==> config.mk <==
export PLATFORM = asap7
export DESIGN_NAME = lc3_mem_ctrl_flat
export DESIGN_NICKNAME = d
export VERILOG_FILES = /design/src/rtl/lc3_mem_ctrl_if.sv /design/src/rtl/lc3_mem_ctrl.sv /design/src/flat_wrapper.sv
export SDC_FILE = /design/constraint.sdc
export NUM_CORES = 1
export LEC_CHECK = 0
export BUFFER_PORTS_ARGS = -buffer_cell BUFx4_ASAP7_75t_R
export CELL_PAD_IN_SITES_DETAIL_PLACEMENT = 1
export CELL_PAD_IN_SITES_GLOBAL_PLACEMENT = 2
export CORE_ASPECT_RATIO = 1.1
export CORE_MARGIN = 1
export CORE_UTILIZATION = 35
export CORNER = TC
export CTS_CLUSTER_SIZE = 12
export DETAILED_ROUTE_END_ITERATION = 10
export PLACE_DENSITY = 0.85
export SYNTH_ARGS = -nofsm -noshare
export SYNTH_HDL_FRONTEND = slang
export SYNTH_SLANG_ARGS = --single-unit
==> constraint.sdc <==
# times in ps, capacitances in fF
create_clock -name clk -period 560 [get_ports clk]
set_input_delay 140 -clock clk [delete_from_list [all_inputs] [get_ports clk]]
set_output_delay 140 -clock clk [all_outputs]
set_load 1 [all_outputs]
==> src/rtl/lc3_mem_ctrl_if.sv <==
// LC-3 memory/IO stage signal bundle: datapath controls, external memory port,
// keyboard and display lines. slave = controller side, master = environment side.
interface lc3_mem_ctrl_if;
    logic [15:0] main_bus;
    logic        LD_MAR;
    logic        LD_MDR;
    logic        MIO_EN;
    logic        R_W;
    logic        R;
    logic [15:0] mdr_out;
    logic        mem_req;
    logic        mem_we;
    logic [15:0] mem_addr;
    logic [15:0] mem_wdata;
    logic [15:0] mem_rdata;
    logic        mem_ack;
    logic        kb_valid;
    logic [7:0]  kb_data;
    logic [7:0]  ddr_data;
    logic        ddr_valid;
    logic        ddr_ready;
    logic        bus_err;

    modport slave (
        input  main_bus, LD_MAR, LD_MDR, MIO_EN, R_W, mem_rdata, mem_ack,
               kb_valid, kb_data, ddr_ready,
        output R, mdr_out, mem_req, mem_we, mem_addr, mem_wdata,
               ddr_data, ddr_valid, bus_err
    );

    modport master (
        output main_bus, LD_MAR, LD_MDR, MIO_EN, R_W, mem_rdata, mem_ack,
               kb_valid, kb_data, ddr_ready,
        input  R, mdr_out, mem_req, mem_we, mem_addr, mem_wdata,
               ddr_data, ddr_valid, bus_err
    );
endinterface

==> src/rtl/lc3_mem_ctrl.sv <==
// LC-3 MAR/MDR, external memory handshake and memory-mapped KBSR/KBDR/DSR/DDR.
// Optional LC3_MEM_TIMEOUT_EN: abort a memory access after TIMEOUT_CYCLES without ack.
module lc3_mem_ctrl #(
    parameter logic [15:0] IO_BASE = 16'hFE00
`ifdef LC3_MEM_TIMEOUT_EN
    , parameter int unsigned TIMEOUT_CYCLES = 255
`endif
) (
    input logic            clk,
    input logic            rst,
    lc3_mem_ctrl_if.slave  bus
);
    localparam int unsigned W  = 16;
    localparam int unsigned CW = 8;

    typedef enum logic [1:0] {S_IDLE, S_BUSY, S_DONE} state_t;

    state_t          state_q, state_d;
    logic [W-1:0]    mar_q, mdr_q, rdata_q, rdata_d, io_rdata;
    logic            r_q, r_d, req_q, req_d, we_q, we_d;
    logic            kbdr_rd_q, kbdr_rd_d, ddr_wr;
    logic            kb_full_q, ddr_valid_q;
    logic [CW-1:0]   kbdr_q, ddr_data_q;
    logic            is_kbsr, is_kbdr, is_dsr, is_ddr, io_hit, busy;

    assign is_kbsr = (mar_q == IO_BASE);
    assign is_kbdr = (mar_q == IO_BASE + 16'd2);
    assign is_dsr  = (mar_q == IO_BASE + 16'd4);
    assign is_ddr  = (mar_q == IO_BASE + 16'd6);
    assign io_hit  = is_kbsr | is_kbdr | is_dsr | is_ddr;
    assign busy    = (state_q == S_BUSY);

    // IO register read mux; DDR and unused bits read as zero
    always_comb begin
        io_rdata = '0;
        if (is_kbsr)      io_rdata = {kb_full_q, 15'h0000};
        else if (is_kbdr) io_rdata = {8'h00, kbdr_q};
        else if (is_dsr)  io_rdata = {!ddr_valid_q, 15'h0000};
    end

`ifdef LC3_MEM_TIMEOUT_EN
    logic [W-1:0] tmo_q, tmo_d;
    logic         err_q, err_d;
`endif

    always_comb begin
        state_d   = state_q;
        req_d     = req_q;
        we_d      = we_q;
        r_d       = 1'b0;
        rdata_d   = rdata_q;
        kbdr_rd_d = 1'b0;
        ddr_wr    = 1'b0;
`ifdef LC3_MEM_TIMEOUT_EN
        tmo_d     = tmo_q;
        err_d     = 1'b0;
`endif
        case (state_q)
            S_IDLE: begin
                if (bus.MIO_EN) begin
                    if (io_hit) begin
                        state_d   = S_DONE;
                        r_d       = 1'b1;
                        rdata_d   = io_rdata;
                        kbdr_rd_d = is_kbdr & !bus.R_W;
                        ddr_wr    = is_ddr & bus.R_W;
                    end else begin
                        state_d = S_BUSY;
                        req_d   = 1'b1;
                        we_d    = bus.R_W;
`ifdef LC3_MEM_TIMEOUT_EN
                        tmo_d   = '0;
`endif
                    end
                end
            end
            S_BUSY: begin
                if (bus.mem_ack) begin
                    state_d = S_DONE;
                    r_d     = 1'b1;
                    rdata_d = bus.mem_rdata;
                    req_d   = 1'b0;
                    we_d    = 1'b0;
                end
`ifdef LC3_MEM_TIMEOUT_EN
                else if (tmo_q == 16'(TIMEOUT_CYCLES - 1)) begin
                    state_d = S_DONE;
                    r_d     = 1'b1;
                    err_d   = 1'b1;
                    rdata_d = '0;
                    req_d   = 1'b0;
                    we_d    = 1'b0;
                end else begin
                    tmo_d = tmo_q + 16'd1;
                end
`endif
            end
            S_DONE:  state_d = S_IDLE;
            default: state_d = S_IDLE;
        endcase
    end

    always_ff @(posedge clk) begin
        if (rst) begin
            state_q   <= S_IDLE;
            req_q     <= 1'b0;
            we_q      <= 1'b0;
            r_q       <= 1'b0;
            rdata_q   <= '0;
            kbdr_rd_q <= 1'b0;
        end else begin
            state_q   <= state_d;
            req_q     <= req_d;
            we_q      <= we_d;
            r_q       <= r_d;
            rdata_q   <= rdata_d;
            kbdr_rd_q <= kbdr_rd_d;
        end
    end

`ifdef LC3_MEM_TIMEOUT_EN
    always_ff @(posedge clk) begin
        if (rst) begin
            tmo_q <= '0;
            err_q <= 1'b0;
        end else begin
            tmo_q <= tmo_d;
            err_q <= err_d;
        end
    end
    assign bus.bus_err = err_q;
`else
    assign bus.bus_err = 1'b0;
`endif

    // MAR/MDR frozen while a memory request is outstanding
    always_ff @(posedge clk) begin
        if (rst) begin
            mar_q <= '0;
            mdr_q <= '0;
        end else if (!busy) begin
            if (bus.LD_MAR) mar_q <= bus.main_bus;
            if (bus.LD_MDR) begin
                if (!bus.MIO_EN)             mdr_q <= bus.main_bus;
                else if (r_q && !bus.R_W)    mdr_q <= rdata_q;
            end
        end
    end

    // Keyboard: a new char in the same cycle as a KBDR read wins
    always_ff @(posedge clk) begin
        if (rst) begin
            kb_full_q <= 1'b0;
            kbdr_q    <= '0;
        end else if (bus.kb_valid && (!kb_full_q || kbdr_rd_q)) begin
            kbdr_q    <= bus.kb_data;
            kb_full_q <= 1'b1;
        end else if (kbdr_rd_q) begin
            kb_full_q <= 1'b0;
        end
    end

    always_ff @(posedge clk) begin
        if (rst) begin
            ddr_valid_q <= 1'b0;
            ddr_data_q  <= '0;
        end else if (ddr_wr) begin
            ddr_data_q  <= mdr_q[CW-1:0];
            ddr_valid_q <= 1'b1;
        end else if (bus.ddr_ready) begin
            ddr_valid_q <= 1'b0;
        end
    end

    assign bus.R         = r_q;
    assign bus.mdr_out   = mdr_q;
    assign bus.mem_req   = req_q;
    assign bus.mem_we    = we_q;
    assign bus.mem_addr  = mar_q;
    assign bus.mem_wdata = mdr_q;
    assign bus.ddr_data  = ddr_data_q;
    assign bus.ddr_valid = ddr_valid_q;
endmodule

==> src/flat_wrapper.sv <==
// flat-port wrapper written by rule: the top's interface ports become plain ports
module lc3_mem_ctrl_flat 
#(
    parameter logic [15:0] IO_BASE = 16'hFE00

)
  (clk, rst, bus_main_bus, bus_LD_MAR, bus_LD_MDR, bus_MIO_EN, bus_R_W, bus_mem_rdata, bus_mem_ack, bus_kb_valid, bus_kb_data, bus_ddr_ready, bus_R, bus_mdr_out, bus_mem_req, bus_mem_we, bus_mem_addr, bus_mem_wdata, bus_ddr_data, bus_ddr_valid, bus_bus_err);
  lc3_mem_ctrl_if bus_i ();
  input logic clk;
  input logic rst;
  input wire logic [$bits(bus_i.main_bus)-1:0] bus_main_bus;
  input wire logic [$bits(bus_i.LD_MAR)-1:0] bus_LD_MAR;
  input wire logic [$bits(bus_i.LD_MDR)-1:0] bus_LD_MDR;
  input wire logic [$bits(bus_i.MIO_EN)-1:0] bus_MIO_EN;
  input wire logic [$bits(bus_i.R_W)-1:0] bus_R_W;
  input wire logic [$bits(bus_i.mem_rdata)-1:0] bus_mem_rdata;
  input wire logic [$bits(bus_i.mem_ack)-1:0] bus_mem_ack;
  input wire logic [$bits(bus_i.kb_valid)-1:0] bus_kb_valid;
  input wire logic [$bits(bus_i.kb_data)-1:0] bus_kb_data;
  input wire logic [$bits(bus_i.ddr_ready)-1:0] bus_ddr_ready;
  output wire logic [$bits(bus_i.R)-1:0] bus_R;
  output wire logic [$bits(bus_i.mdr_out)-1:0] bus_mdr_out;
  output wire logic [$bits(bus_i.mem_req)-1:0] bus_mem_req;
  output wire logic [$bits(bus_i.mem_we)-1:0] bus_mem_we;
  output wire logic [$bits(bus_i.mem_addr)-1:0] bus_mem_addr;
  output wire logic [$bits(bus_i.mem_wdata)-1:0] bus_mem_wdata;
  output wire logic [$bits(bus_i.ddr_data)-1:0] bus_ddr_data;
  output wire logic [$bits(bus_i.ddr_valid)-1:0] bus_ddr_valid;
  output wire logic [$bits(bus_i.bus_err)-1:0] bus_bus_err;
  assign bus_i.main_bus = bus_main_bus;
  assign bus_i.LD_MAR = bus_LD_MAR;
  assign bus_i.LD_MDR = bus_LD_MDR;
  assign bus_i.MIO_EN = bus_MIO_EN;
  assign bus_i.R_W = bus_R_W;
  assign bus_i.mem_rdata = bus_mem_rdata;
  assign bus_i.mem_ack = bus_mem_ack;
  assign bus_i.kb_valid = bus_kb_valid;
  assign bus_i.kb_data = bus_kb_data;
  assign bus_i.ddr_ready = bus_ddr_ready;
  assign bus_R = bus_i.R;
  assign bus_mdr_out = bus_i.mdr_out;
  assign bus_mem_req = bus_i.mem_req;
  assign bus_mem_we = bus_i.mem_we;
  assign bus_mem_addr = bus_i.mem_addr;
  assign bus_mem_wdata = bus_i.mem_wdata;
  assign bus_ddr_data = bus_i.ddr_data;
  assign bus_ddr_valid = bus_i.ddr_valid;
  assign bus_bus_err = bus_i.bus_err;
  lc3_mem_ctrl #(.IO_BASE(IO_BASE)) u_core (.clk(clk), .rst(rst), .bus(bus_i));
endmodule
# ---- Yosys cells after proc, flatten, opt, wreduce, memory -nomap -nowiden
# Cells that the tools add are included.
dict set report word_totals {
  register_bits 72
  latch_bits 0
  ramBits 0
  rom_bits 0
  input_bits 49
  out_inout_bits 61
  wordCells 78
  memories 0
}
dict set report op_classes {
  n_addsub 0
  n_mul 0
  div_mod_pow 0
  magnitude_cmp 0
  n_eq_ne 10
  shift 0
  muxes 31
  bitwise_logic 9
  n_reduce_logical 16
}
# cell n
set op_table {}
lappend op_table {{two-way mux 16 bit} 8}
lappend op_table {{== test 16 bit, second input constant} 4}
lappend op_table {{one-hot mux 16 bit (2 select lines)} 1}
lappend op_table {{two-way mux 1 bit} 15}
lappend op_table {{AND reduction 4 bit} 2}
lappend op_table {{two-way mux 2 bit} 3}
lappend op_table {{inequality test 2 bit, second input constant} 3}
lappend op_table {{one-hot mux 1 bit (2 select lines)} 3}
lappend op_table {{nonzero test 2 bit} 3}
lappend op_table {{inequality test 2 x 1 -> 1 bit, second input constant} 2}
lappend op_table {{inverter 1 bit} 4}
lappend op_table {{one-hot mux 2 bit (2 select lines)} 1}
lappend op_table {{AND reduction 2 bit} 2}
lappend op_table {{OR reduction 4 bit} 1}
lappend op_table {{zero test 1 bit} 3}
lappend op_table {{OR 1 bit} 3}
lappend op_table {{AND reduction 3 bit} 1}
lappend op_table {{bitwise AND 1 bit} 2}
lappend op_table {{== test 2 x 1 -> 1 bit, second input constant} 1}
lappend op_table {{logical AND 1 bit} 2}
lappend op_table {{zero test 2 bit} 1}
lappend op_table {{logical OR 1 bit} 1}

# ---- Logic depth before layout (Yosys ltp)
# Gate-level depths: netlist of run 1.
dict set report depth {
  ltp_word 8
  ltp_mapped 8
  mapped_depth_nobuf 5
}

# ---- Least setup slack after synthesis of run 1
# Ideal clock, no wire load.
dict set report synth_timing {
  path_type {input port to flip-flop}
  startpoint {in bus_MIO_EN}
  endpoint {reg u_core.ddr_data_q[4], in the netlist u_core.bus.ddr_data[4]}
  setup_ps 20.1
  t_arrival_ps 340.3
  slack_ps 199.6
  path_stages 8
  n_path_buf 3
  cell_sequence {BUFx3 > INVx1 > OR5x1 > OR3x1 > BUFx3 > BUFx3 > NAND2x1 > OA211x2}
}
dict set report synth_via {
  elab_chain_len 2
}
# element line
set synth_lines {}
lappend synth_lines {{from (decl)} flat_wrapper.sv:14} ;# input wire logic [$bits(bus_i.MIO_EN)-1:0] bus_MIO_EN;
lappend synth_lines {{two-way mux 1 bit} lc3_mem_ctrl.sv:60} ;# if (bus.MIO_EN) begin
lappend synth_lines {{two-way mux 1 bit} lc3_mem_ctrl.sv:58} ;# case (state_q)
lappend synth_lines {{to (signal assigned)} lc3_mem_ctrl.sv:168} ;# ddr_data_q <= mdr_q[CW-1:0];
lappend synth_lines {{to (decl)} lc3_mem_ctrl.sv:23} ;# logic [CW-1:0] kbdr_q, ddr_data_q;
# Every way passes these cells.
# A chain may end at the register's enable or synchronous reset.

# ---- Final worst setup path of run 1
dict set report layout_timing {
  startpoint {in bus_MIO_EN}
  endpoint {reg u_core.rdata_q[15]}
}
dict set report layout_via {
  elab_chain_len 2
}
# element line
set layout_lines {}
lappend layout_lines {{inequality test 2 bit (no line)} -}
lappend layout_lines {{AND reduction 4 bit (no line)} -}
lappend layout_lines {{to (signal assigned)} lc3_mem_ctrl.sv:116} ;# rdata_q <= rdata_d;
lappend layout_lines {{to (decl)} lc3_mem_ctrl.sv:19} ;# logic [W-1:0] mar_q, mdr_q, rdata_q, rdata_d, io_rdata;
# Every way passes these cells.

==> metrics.md, run 1 <==
| Metric | Value |
|---|---|
| Outcome | `finished clean` |
| Top post-synthesis cells by count | `72 x DFFHQNx1, 60 x NAND2x1, 57 x OA211x2, 49 x INVx1, 42 x BUFx2` |
| Register area share after synthesis | `a little over two fifths` |
| Post-Place Setup Slack | `between 100 and 150 ps` |
| XOR/XNOR Fraction of Synth Area | `0%` |
| Final TNS setup | `0 ps` |
| Total Nets Final | `just over 500` |
| Final Max Slew Viols | `0` |
| Sequential cell area | `21.0 um^2` |
| Largest cells by area after synthesis | `DFFHQNx1 43%, OA211x2 13%, NAND2x1 11%` |
| Layout area overhead | `24.7%` |
| Max Freq | `around 2.7 GHz` |
| Crit path DAT | `~420 ps` |
| # diodes | `0` |
| Simple-Gate Fraction of Synth Area | `18.7%` |
| CTS tree | `built` |
| WL per Instance | `between 2 and 2.5 um` |
| Largest net degree at the start of global routing | `36` |
| Syn Area/Cell | `0.126 um^2` |
| Post-CTS setup buffers | `0` |
| Synth async-reset ratio | `0%` |
| I/O Pins | `110` |
| Total GRT Usage | `7.34%` |
| Initial Util | `36.0%` |
| CTS Buffer Depth | `2` |
| Clk sinks | `72` |
| Synth warn | `1` |
| Yosys cell types | `24` |
| Setup ws final | `~190 ps` |
| Endpoints failing hold | `0` |
| TritonCTS buffer count | `9` |
| R2R Setup Slk | `210 ps` |
| Die Wd | `13.3 um` |
| DRT Pass-1 Iters | `3` |
| IO Port Bufs | `~110` |
| Drt drc | `0` |
| Top-count cell post-synth | `DFFHQNx1` |
| WL final | `between 1000 and 1500 um` |
| Post-route ant nets | `0` |
| Top-area cell type share of the netlist area | `roughly 43%` |
| Post-cts hold buffer count | `0` |
| Core ar. | `137 um^2` |
| Max IR drop VDD | `around 2.1 mV` |
| Clock Latency Late Sink | `about 62 ps` |
| Worst path required time | `between 600 and 700 ps` |
| First-pass GRT wire length | `1790 um` |
| Final min period | `375 ps` |
| Pwr Density | `5750 nW/um^2` |
| Layout Utilization | `around 45%` |
| Setup violators final | `0` |
| Hold Path Class | `reg2reg` |
| Multi-input gate area | `approximately 23 um^2` |
| Max Cap Viol | `0` |
| Via count | `about 3600` |
| Crit end category | `register` |
| Clock transition at the registers of the reported paths | `24 ps` |
| Slew @ Worst Pin | `about 170 ps` |
| Final hold slack | `about 64 ps` |
| CP Max Fanout | `35` |
| CTS H-tree lvls | `3` |
| Synthesized area | `a little under 50 um^2` |
| Synthesized-area fraction occupied by adder cells | `0%` |
| DP Cell Count | `approximately 540` |
| Grt total ovfl | `0` |
| DRT iter0 DRCs | `74` |
| RePlAce Congestion | `0.535` |
| Post-route non-filler standard cell count | `560` |
| Setup Crit Path Kind | `in2reg` |
| Area leader, netlist | `DFFHQNx1` |
| Synth Register Bits | `roughly 70` |
| Slew headroom | `a little under half` |
| Synth Flop Type | `DFFHQNx1` |
| Synth Instances | `between 300 and 400` |
| RSZ-0062 raised after global routing | `no` |
| Die area | `192 um^2` |
| Syn Nets | `between 400 and 500` |
| CP startpoint kind | `input port` |
| Post-CTS Resized | `0` |
| Post-detail-place hpwl | `883 um` |
| Lkg Pwr | `0.0562 uW` |
| Filler instances | `879` |
| Clk_skew | `about 4.0 ps` |
| Fraction of layout cells with a size suffix above 1 | `45.7%` |
| Chip height | `14.4 um` |
| Detail-routed via count per cell | `around 6.5` |
| Compound-Gate Fraction of Synth Area | `between 20% and 30%` |
| Root buffer cell | `BUFx4` |
| FP Rows | `45` |
| Vias in the first global route | `3569` |
| Final Cycle Share | `between 60% and 70%` |
| Main combinational cell family by area after synthesis | `compound AO/OA/AOI/OAI gates` |
registers in the layout, indices dropped and copies added (netlist names), 2 cells and up:
| name | count |
|---|---|
| u_core.bus.ddr_data | 8 |
| u_core.bus.mdr_out | 16 |
| u_core.bus.mem_addr | 16 |
| u_core.kbdr_q | 8 |
| u_core.rdata_q | 16 |
| u_core.state_q | 2 |
cell usage in the layout (no fill, tap or decap), drive strengths merged, types with 7 or more instances in the layout:
cell and n:
BUF 122, DFFHQN 72, NAND2 60, OA211 57, INV 56, AO21 30
OA21 17, AND2 8, AOI221 8, NOR2 8, AND5 7
per-layer routing:
metal	vias up	wire, um	track usage, %
M4	64	89	2.61
M3	186	528	13.9
M2	1926	467	16.5
M1	1462	-	-
M6	0	0	0
M5	0	52	3.02
M7	-	0	0
path summary, 6_finish.rpt:
check                                  from  depth (start not counted)                             endpoint
max                              bus_MIO_EN                          6      u_core.rdata_q[15]$_SDFFE_PP0P_
min          u_core.rdata_q[2]$_SDFFE_PP0P_                          1       u_core.rdata_q[2]$_SDFFE_PP0P_
max reg2reg  u_core.state_q[1]$_SDFFE_PP0P_                          5  u_core.bus.mdr_out[11]$_SDFFE_PP0P_
min reg2reg  u_core.rdata_q[2]$_SDFFE_PP0P_                          1       u_core.rdata_q[2]$_SDFFE_PP0P_
power by group:
group | switching (uW) | internal, uW
logic | 33.2 | 42.9
clock network | 55.3 | 49.9
registers | 7.38 | 165
kinds of logic after synthesis:
family	count (synthesis)
AOI/OAI and AO/OA	118
and+or+nand+nor	101
buffers and inverters	98
DFF	72
other	1
layout make-up:
cell class                      instances  area share, %
Clock buffer                           12           2.35
Clock inverter                          4          0.474
Inverter                               52           3.77
Multi-Input combinational cell        219           36.6
Sequential cell                        72           34.1
Tap cell                               90           4.27
Tie cell                                1         0.0711
Timing Repair Buffer                  110           18.3
through the flow:
stage | power, uW | instance area, um^2
after floorplan | 229 | 49.3
after global placement | 254 | 59.8
after detailed placement | 255 | 59.8
after CTS | 355 | 61.5
after global routing | 364 | 61.5
final | 354 | 61.5
critical path, stage by stage:
cell	delay, ps
BUFx4	46
AND2x2	35
AO21x1	37
AND2x2	45
NAND2x1	71
OA211x2	49
No activity file was read; power rests on OpenSTA's default activity.
==> run 2: changes to the inputs <==
- ABC_AREA: default -> 1
- CORE_UTILIZATION: 35 -> 30
- PLACE_DENSITY: 0.85 -> 0.77
- clock period: 560 -> 320 ps (I/O delays scaled with it)
==> run 2 against run 1 <==
Against the previous run:
- setup slack lost 160 ps
- final area grew 13%
- sequential power increased by 85%
- via count grew 6.9%
- combinational power rose to 3.0 times the previous value
- critical path type is now reg2reg
- power increased by 120%
- synthesized cell count is 19% higher
- clock skew increased by 0.49 ps
- critical path depth is 3 higher
- non-clock buffer count up 9
- global-route usage is 0.76 points lower
- highest routed layer unchanged
- wire length up 9.8%
==> metrics.md, run 2 <==
| Metric | Value |
|---|---|
| Outcome | `finished clean` |
| Buffer and inverter count on the worst path | `1` |
| DRT Pass-1 Iters | `2` |
| Core ar. | `approximately 180 um^2` |
| Max IR drop VDD | `roughly 2.7 mV` |
| Top post-synthesis cells by count | `99 x NAND2x1, 76 x INVx1, 72 x DFFHQNx1, 48 x OA211x2, 37 x BUFx2` |
| Grt total ovfl | `0` |
| Pwr Density | `about 11000 nW/um^2` |
| Synth warn | `1` |
| Post-cts hold buffer count | `0` |
| Dpl cell area | `between 60 and 70 um^2` |
| Drt drc | `0` |
| Synthesized area | `~55 um^2` |
| M4 WL post-DR | `slightly above 70 um` |
| Total Nets Final | `600` |
| Lkg Pwr | `about 0.064 uW` |
| Crit-path max cell delay | `64 ps` |
| CTS H-tree lvls | `3` |
| R2R depth | `9` |
| Post-route non-filler standard cell count | `660` |
| Hold Path Class | `in2reg` |
| TritonCTS buffer count | `9` |
| Top-count cell post-synth | `NAND2x1` |
| HP Start | `bus_ddr_ready` |
| Worst Hold End | `u_core.bus.ddr_valid$_SDFFE_PP0P_` |
| Setup Crit Path Kind | `reg2reg` |
| Setup violators final | `0` |
| Detail-routed via count per cell | `between 5 and 6` |
| Slew @ Worst Pin | `140 ps` |
| Crit end category | `register` |
| RSZ-0062 raised after global routing | `no` |
| Synth Instances | `about 460` |
| Clk_skew | `between 4 and 5 ps` |
| Final Cycle Share | `just over 90%` |
| Reg-to-reg endpoint | `u_core.rdata_q[9]$_SDFFE_PP0P_` |
| Chip height | `~16 um` |
| Slowest cell on crit path | `DFFHQNx1` |
| Multi-input gate area | `approximately 27 um^2` |
| Root buffer cell | `BUFx4` |
| Endpoints failing hold | `0` |
| Register area share after synthesis | `38.1%` |
| Clock Latency Late Sink | `between 60 and 70 ps` |
| Hold path cells | `3` |
| Main combinational cell family by area after synthesis | `compound AO/OA/AOI/OAI gates` |
| Post-CTS Resized | `0` |
| Synth async-reset ratio | `0%` |
| Worst path required time | `376 ps` |
| Sequential cell area | `~21 um^2` |
| Synthesized-area fraction occupied by adder cells | `0%` |
| XOR/XNOR Fraction of Synth Area | `0%` |
| Total GRT Usage | `between 6 and 7%` |
| Post-CTS setup buffers | `0` |
| Syn Area/Cell | `0.119 um^2` |
| Setup ws final | `a little under 30 ps` |
| CP Cell Sequence | `NAND2x1 > NOR2x1 > NAND2x1 > AOI21x1 > NOR2x1 > AOI21x1 > BUFx3 > NAND2x1 > AOI21x1` |
| CP Max Fanout | `16` |
| Die Wd | `14.9 um` |
| Max Cap Viol | `0` |
| Post-detail-place hpwl | `around 1000 um` |
| FP Rows | `52` |
| Compound-Gate Fraction of Synth Area | `a little over a quarter` |
| CTS Buffer Depth | `2` |
| WL M3 | `~600 um` |
| Slew headroom | `56.3%` |
| Area leader, netlist | `DFFHQNx1` |
| Fraction of layout cells with a size suffix above 1 | `38.1%` |
| Max Freq | `~3.4 GHz` |
| Filler instances | `around 1100` |
| Layout area overhead | `25.7%` |
| Largest cells by area after synthesis | `DFFHQNx1 38%, NAND2x1 16%, OA211x2 10%` |
| CTS tree | `built` |
| Post-route ant nets | `0` |
| CP startpoint kind | `register` |
| WL per Instance | `roughly 1.9 um` |
| Final TNS setup | `0 ps` |
| RePlAce Congestion | `a little over 0.5` |
| DP Cell Count | `644` |
| R2R Path Start | `u_core.bus.mem_addr[4]$_SDFFE_PP0P_` |
| Via count | `roughly 3900` |
| I/O Pins | `110` |
| Wl on M2 | `between 500 and 600 um` |
| Synth Flop Type | `DFFHQNx1` |
| Most common cell after layout, fill and taps aside | `BUFx4` |
| Simple-Gate Fraction of Synth Area | `a little under a quarter` |
| DRT iter0 DRCs | `around 110` |
| Crit path DAT | `roughly 350 ps` |
| Clock transition at the registers of the reported paths | `23 ps` |
| First-pass GRT wire length | `2020 um` |
| IO Port Bufs | `108` |
| Yosys cell types | `23` |
| Clk sinks | `72` |
| Final Max Slew Viols | `0` |
| Die area | `242 um^2` |
| Final min period | `just under 300 ps` |
| Synth Register Bits | `just over 70` |
| WL final | `between 1000 and 1500 um` |
| Top-area cell type share of the netlist area | `a little under two fifths` |
| Post-Place Setup Slack | `between 30 and 40 ps` |
| Largest net degree at the start of global routing | `34` |
| Vias in the first global route | `3990` |
| Syn Nets | `512` |
| # diodes | `0` |
| Most frequent cells in the layout | `117 x BUFx4, 99 x NAND2x1, 76 x INVx1, 72 x DFFHQNx1, 48 x OA211x2` |
| Origin of the worst setup path | `u_core.bus.mem_addr[4]$_SDFFE_PP0P_` |
| Final Cell Area | `69.3 um^2` |
| Initial Util | `30.6%` |
| R2R Setup Slk | `about 30 ps` |
| CP delay by family, top | `simple AND/OR/NAND/NOR gates` |
run 2: cell types whose count changed in the layout (fill, tap and decap cells not counted), sizes merged, moves of 5 or more:
cell and delta:
AND2 -7, AND3 +5, AND5 -7, AO21 -21, AOI21 +19, AOI221 -8, BUF +13, INV +27
NAND2 +42, NOR2 +10, OA211 -9, OAI21 +22, OAI22 +8
run 2: how the worst max path moves through the flow:
stage               depth (start not counted)  slack [ps]                              to
finish                                      9          29  u_core.rdata_q[9]$_SDFFE_PP0P_
global route                                9          15  u_core.rdata_q[6]$_SDFFE_PP0P_
CTS                                         9          27  u_core.rdata_q[2]$_SDFFE_PP0P_
detailed placement                          7          33  u_core.rdata_q[3]$_SDFFE_PP0P_
global placement                            7          36  u_core.rdata_q[2]$_SDFFE_PP0P_
floorplan                                   9          36  u_core.rdata_q[0]$_SDFFE_PP0P_
run 2: cell type report:
cell class | instances | share of cell area [%]
clock buffers | 16 | 3.03
inverters | 83 | 5.39
multi-input cells | 265 | 39.1
flip-flops and latches | 72 | 30.3
well taps | 104 | 4.38
tie cells | 1 | 0.0631
repair buffers | 119 | 17.7
run 2: report_power, final:
part           leakage, uW  internal [uW]  total, uW  switching (uW)
Combinational       0.0449            104        230             125
Sequential          0.0161            301        318            17.0
Clock              0.00275            122        215            93.2
Total               0.0637            528        763             235
run 2: worst reg2reg max path, delay by kind of cell, from the launching register on:
kind | cells | stage delay (ps)
AOI/OAI and AO/OA | 3 | 51
DFF | 1 | 64
buffers and inverters | 1 | 38
and+or+nand+nor | 5 | 131
run 2: cell families after synthesis:
family / after synthesis
and+or+nand+nor: 137
AOI/OAI and AO/OA: 128
buffers and inverters: 125
DFF: 72
other: 1
run 2: through the flow:
step	total power [uW]	util (%)	hold WS [ps]
3_5_place_dp	562	37.2	63.9
3_3_place_gp	560	37.2	64.8
6_report	763	38.4	48.6
5_1_grt	790	38.4	43.8
4_1_cts	770	38.4	45.3
2_1_floorplan	494	-	63.4
run 2: layer usage:
layer,share of wire [%],GRT usage (%)
M2,43,14.5
M3,47,12.9
M4,5.7,2.31
M5,4.2,2.49
M6,0,0
M7,0,0
==> run 3: changes to the inputs <==
- CAP_MARGIN: default -> 20
- CORE_UTILIZATION: 30 -> 33
- PLACE_DENSITY: 0.77 -> 0.8
- clock period: 320 -> 280 ps (I/O delays scaled with it)
==> run 3 against run 2 <==
Against the previous run:
- register-to-register slack got worse by 21 ps
- clock-buffer cell count down 3
- core utilization is 5.2 points higher
- worst hold slack got worse by 19 ps
- flip-flop and latch count unchanged
- combinational power rose by 21%
- sequential share of layout area decreased by 0.59 points
- die area fell by 8.0%
- critical path depth grew 1
- final area increased by 2.0%
- critical path type unchanged
- critical endpoint is now u_core.rdata_q[1]$_SDFFE_PP0P_
- largest power group unchanged
==> metrics.md, run 3 (synthesized netlist as in run 2, its figures left out) <==
| Metric | Value |
|---|---|
| Outcome | `finished clean` |
| HP Start | `rst` |
| IO Port Bufs | `around 110` |
| Max Cap Viol | `0` |
| Most common cell after layout, fill and taps aside | `BUFx4` |
| Reg-to-reg endpoint | `u_core.rdata_q[1]$_SDFFE_PP0P_` |
| CP Cell Sequence | `INVx2 > NAND2x1 > NOR2x1 > NAND2x2 > AOI21x1 > NOR2x1 > AOI21x1 > BUFx6f > NAND2x1 > AOI21x1` |
| Die area | `223 um^2` |
| Clk sinks | `slightly above 70` |
| Switching power | `279 uW` |
| CTS tree | `built` |
| Setup Crit Path Kind | `reg2reg` |
| Final min period | `about 270 ps` |
| Crit path DAT | `about 320 ps` |
| Max Freq | `~3.7 GHz` |
| Detail-routed via count per cell | `roughly 6` |
| R2R depth | `10` |
| R2R Path Start | `u_core.bus.mem_addr[11]$_SDFFE_PP0P_` |
| CP delay by family, top | `simple AND/OR/NAND/NOR gates` |
| Hold path cells | `2` |
| Clock share of power | `between 20% and 30%` |
| CP dominant cell by count | `AOI21x1` |
| Root buffer cell | `BUFx4` |
| Chip height | `15.6 um` |
| Worst Hold End | `u_core.bus.ddr_valid$_SDFFE_PP0P_` |
| Total Nets Final | `just over 600` |
| CP Max Fanout | `16` |
| Clock transition at the registers of the reported paths | `approximately 25 ps` |
| Slew headroom | `approximately 56%` |
| Core ar. | `~160 um^2` |
| Wl on M2 | `around 530 um` |
| Post-route non-filler standard cell count | `between 600 and 700` |
| Crit-path max cell delay | `between 60 and 70 ps` |
| Layout Utilization | `approximately 44%` |
| Clock Latency Late Sink | `roughly 65 ps` |
| Total GRT Usage | `under 10%` |
| Most frequent cells in the layout | `117 x BUFx4, 99 x NAND2x1, 75 x INVx1, 72 x DFFHQNx1, 48 x OA211x2` |
| Pwr Density | `roughly 12000 nW/um^2` |
| Post-cts hold buffer count | `0` |
| Max IR drop VDD | `2.63 mV` |
| Endpoints failing hold | `0` |
| Buffer and inverter count on the worst path | `2` |
| First-pass GRT wire length | `between 1500 and 2000 um` |
| FP Rows | `just under 50` |
| Vias in the first global route | `just under 4000` |
| Slew @ Worst Pin | `about 140 ps` |
| Internal | `just under 600 uW` |
| Setup violators final | `0` |
| Gate power share | `32.2%` |
| Slowest cell on crit path | `DFFHQNx1` |
| Fraction of layout cells with a size suffix above 1 | `approximately two fifths` |
| Initial Util | `roughly a third` |
| CP startpoint kind | `register` |
| Worst path required time | `roughly 330 ps` |
| DRT Pass-1 Iters | `5` |
| Die Wd | `between 10 and 15 um` |
| R2R Setup Slk | `approximately 8.6 ps` |
| Clk_skew | `about 4.8 ps` |
| Drt drc | `0` |
| Crit end category | `register` |
| Largest net degree at the start of global routing | `40` |
| Sw frac | `between 30% and 40%` |
| Post-detail-place hpwl | `between 1000 and 1500 um` |
| WL per Instance | `1.87 um` |
| RePlAce Congestion | `roughly 0.53` |
| I/O Pins | `110` |
| Hold Path Class | `in2reg` |
| DRT iter0 DRCs | `48` |
| RSZ-0062 raised after global routing | `yes` |
| CTS H-tree lvls | `3` |
| Layout area overhead | `28.2%` |
| DP Cell Count | `about 650` |
| Final Cycle Share | `96.9%` |
| Final Max Slew Viols | `0` |
| WL M3 | `around 600 um` |
| # diodes | `0` |
| TritonCTS buffer count | `9` |
| Post-route ant nets | `0` |
| M4 WL post-DR | `between 80 and 90 um` |
| Reg power frac | `a little over two fifths` |
| Via count | `4015` |
| Final hold slack | `roughly 30 ps` |
| Lkg Pwr | `between 0.06 and 0.07 uW` |
| Grt total ovfl | `0` |
| CTS Buffer Depth | `2` |
| WL final | `between 1000 and 1500 um` |
==> run 3: how the worst max path moves through the flow <==
stage	startpoint	end	slack, ps	cells past startpoint
floorplan	u_core.bus.mem_addr[1]$_SDFFE_PP0P_	u_core.rdata_q[0]$_SDFFE_PP0P_	-4	9
global placement	u_core.bus.mem_addr[9]$_SDFFE_PP0P_	u_core.rdata_q[7]$_SDFFE_PP0P_	10	10
detailed placement	u_core.bus.mem_addr[9]$_SDFFE_PP0P_	u_core.rdata_q[1]$_SDFFE_PP0P_	9	10
CTS	u_core.bus.mem_addr[9]$_SDFFE_PP0P_	u_core.rdata_q[1]$_SDFFE_PP0P_	4	10
global route	u_core.bus.mem_addr[11]$_SDFFE_PP0P_	u_core.rdata_q[1]$_SDFFE_PP0P_	-3	10
finish	u_core.bus.mem_addr[11]$_SDFFE_PP0P_	u_core.rdata_q[1]$_SDFFE_PP0P_	9	10
==> run 3: area by class of cell <==
class	count	area, um^2
sequential	72	21.0
fill	1079	91.5
multi-input combinational	265	27.1
inverter	83	3.75
tap	98	2.86
tie	1	0.0437
timing repair buffer	138	14.1
clock buffer	13	1.60
clock inverter	3	0.248
==> run 3: power groups by stage <==
stage	combinational, uW	sequential, uW	clock, uW
5_1_grt	294	364	236
2_1_floorplan	192	373	0
3_3_place_gp	274	375	0
3_5_place_dp	277	375	0
4_1_cts	277	363	227
6_report	278	362	224
==> run 3: repair_timing <==
action	in CTS	in global routing
resized for setup	0	1
endpoints found under the hold margin	0	0
endpoints found under the setup margin	0	23
setup buffers	0	12
==> run 3: per-stage QoR <==
stage	TNS [ps]	worst slack, ps	area [um^2]	total power, uW
global route	-15.5	-2.96	70.7	893
finish	0	8.61	70.7	864
detailed placement	0	8.92	67.7	652
global placement	0	10.2	67.7	649
floorplan	-36.8	-3.69	55.1	565
CTS	0	4.24	69.5	867
==> run 3: per-layer routing <==
metal / global-route usage [%] / part of all wire [%]
M2: 15.4 / 42
M3: 13.4 / 47
M4: 2.51 / 6.4
M5: 2.71 / 4.1
M6: 0 / 0
M7: 0 / 0
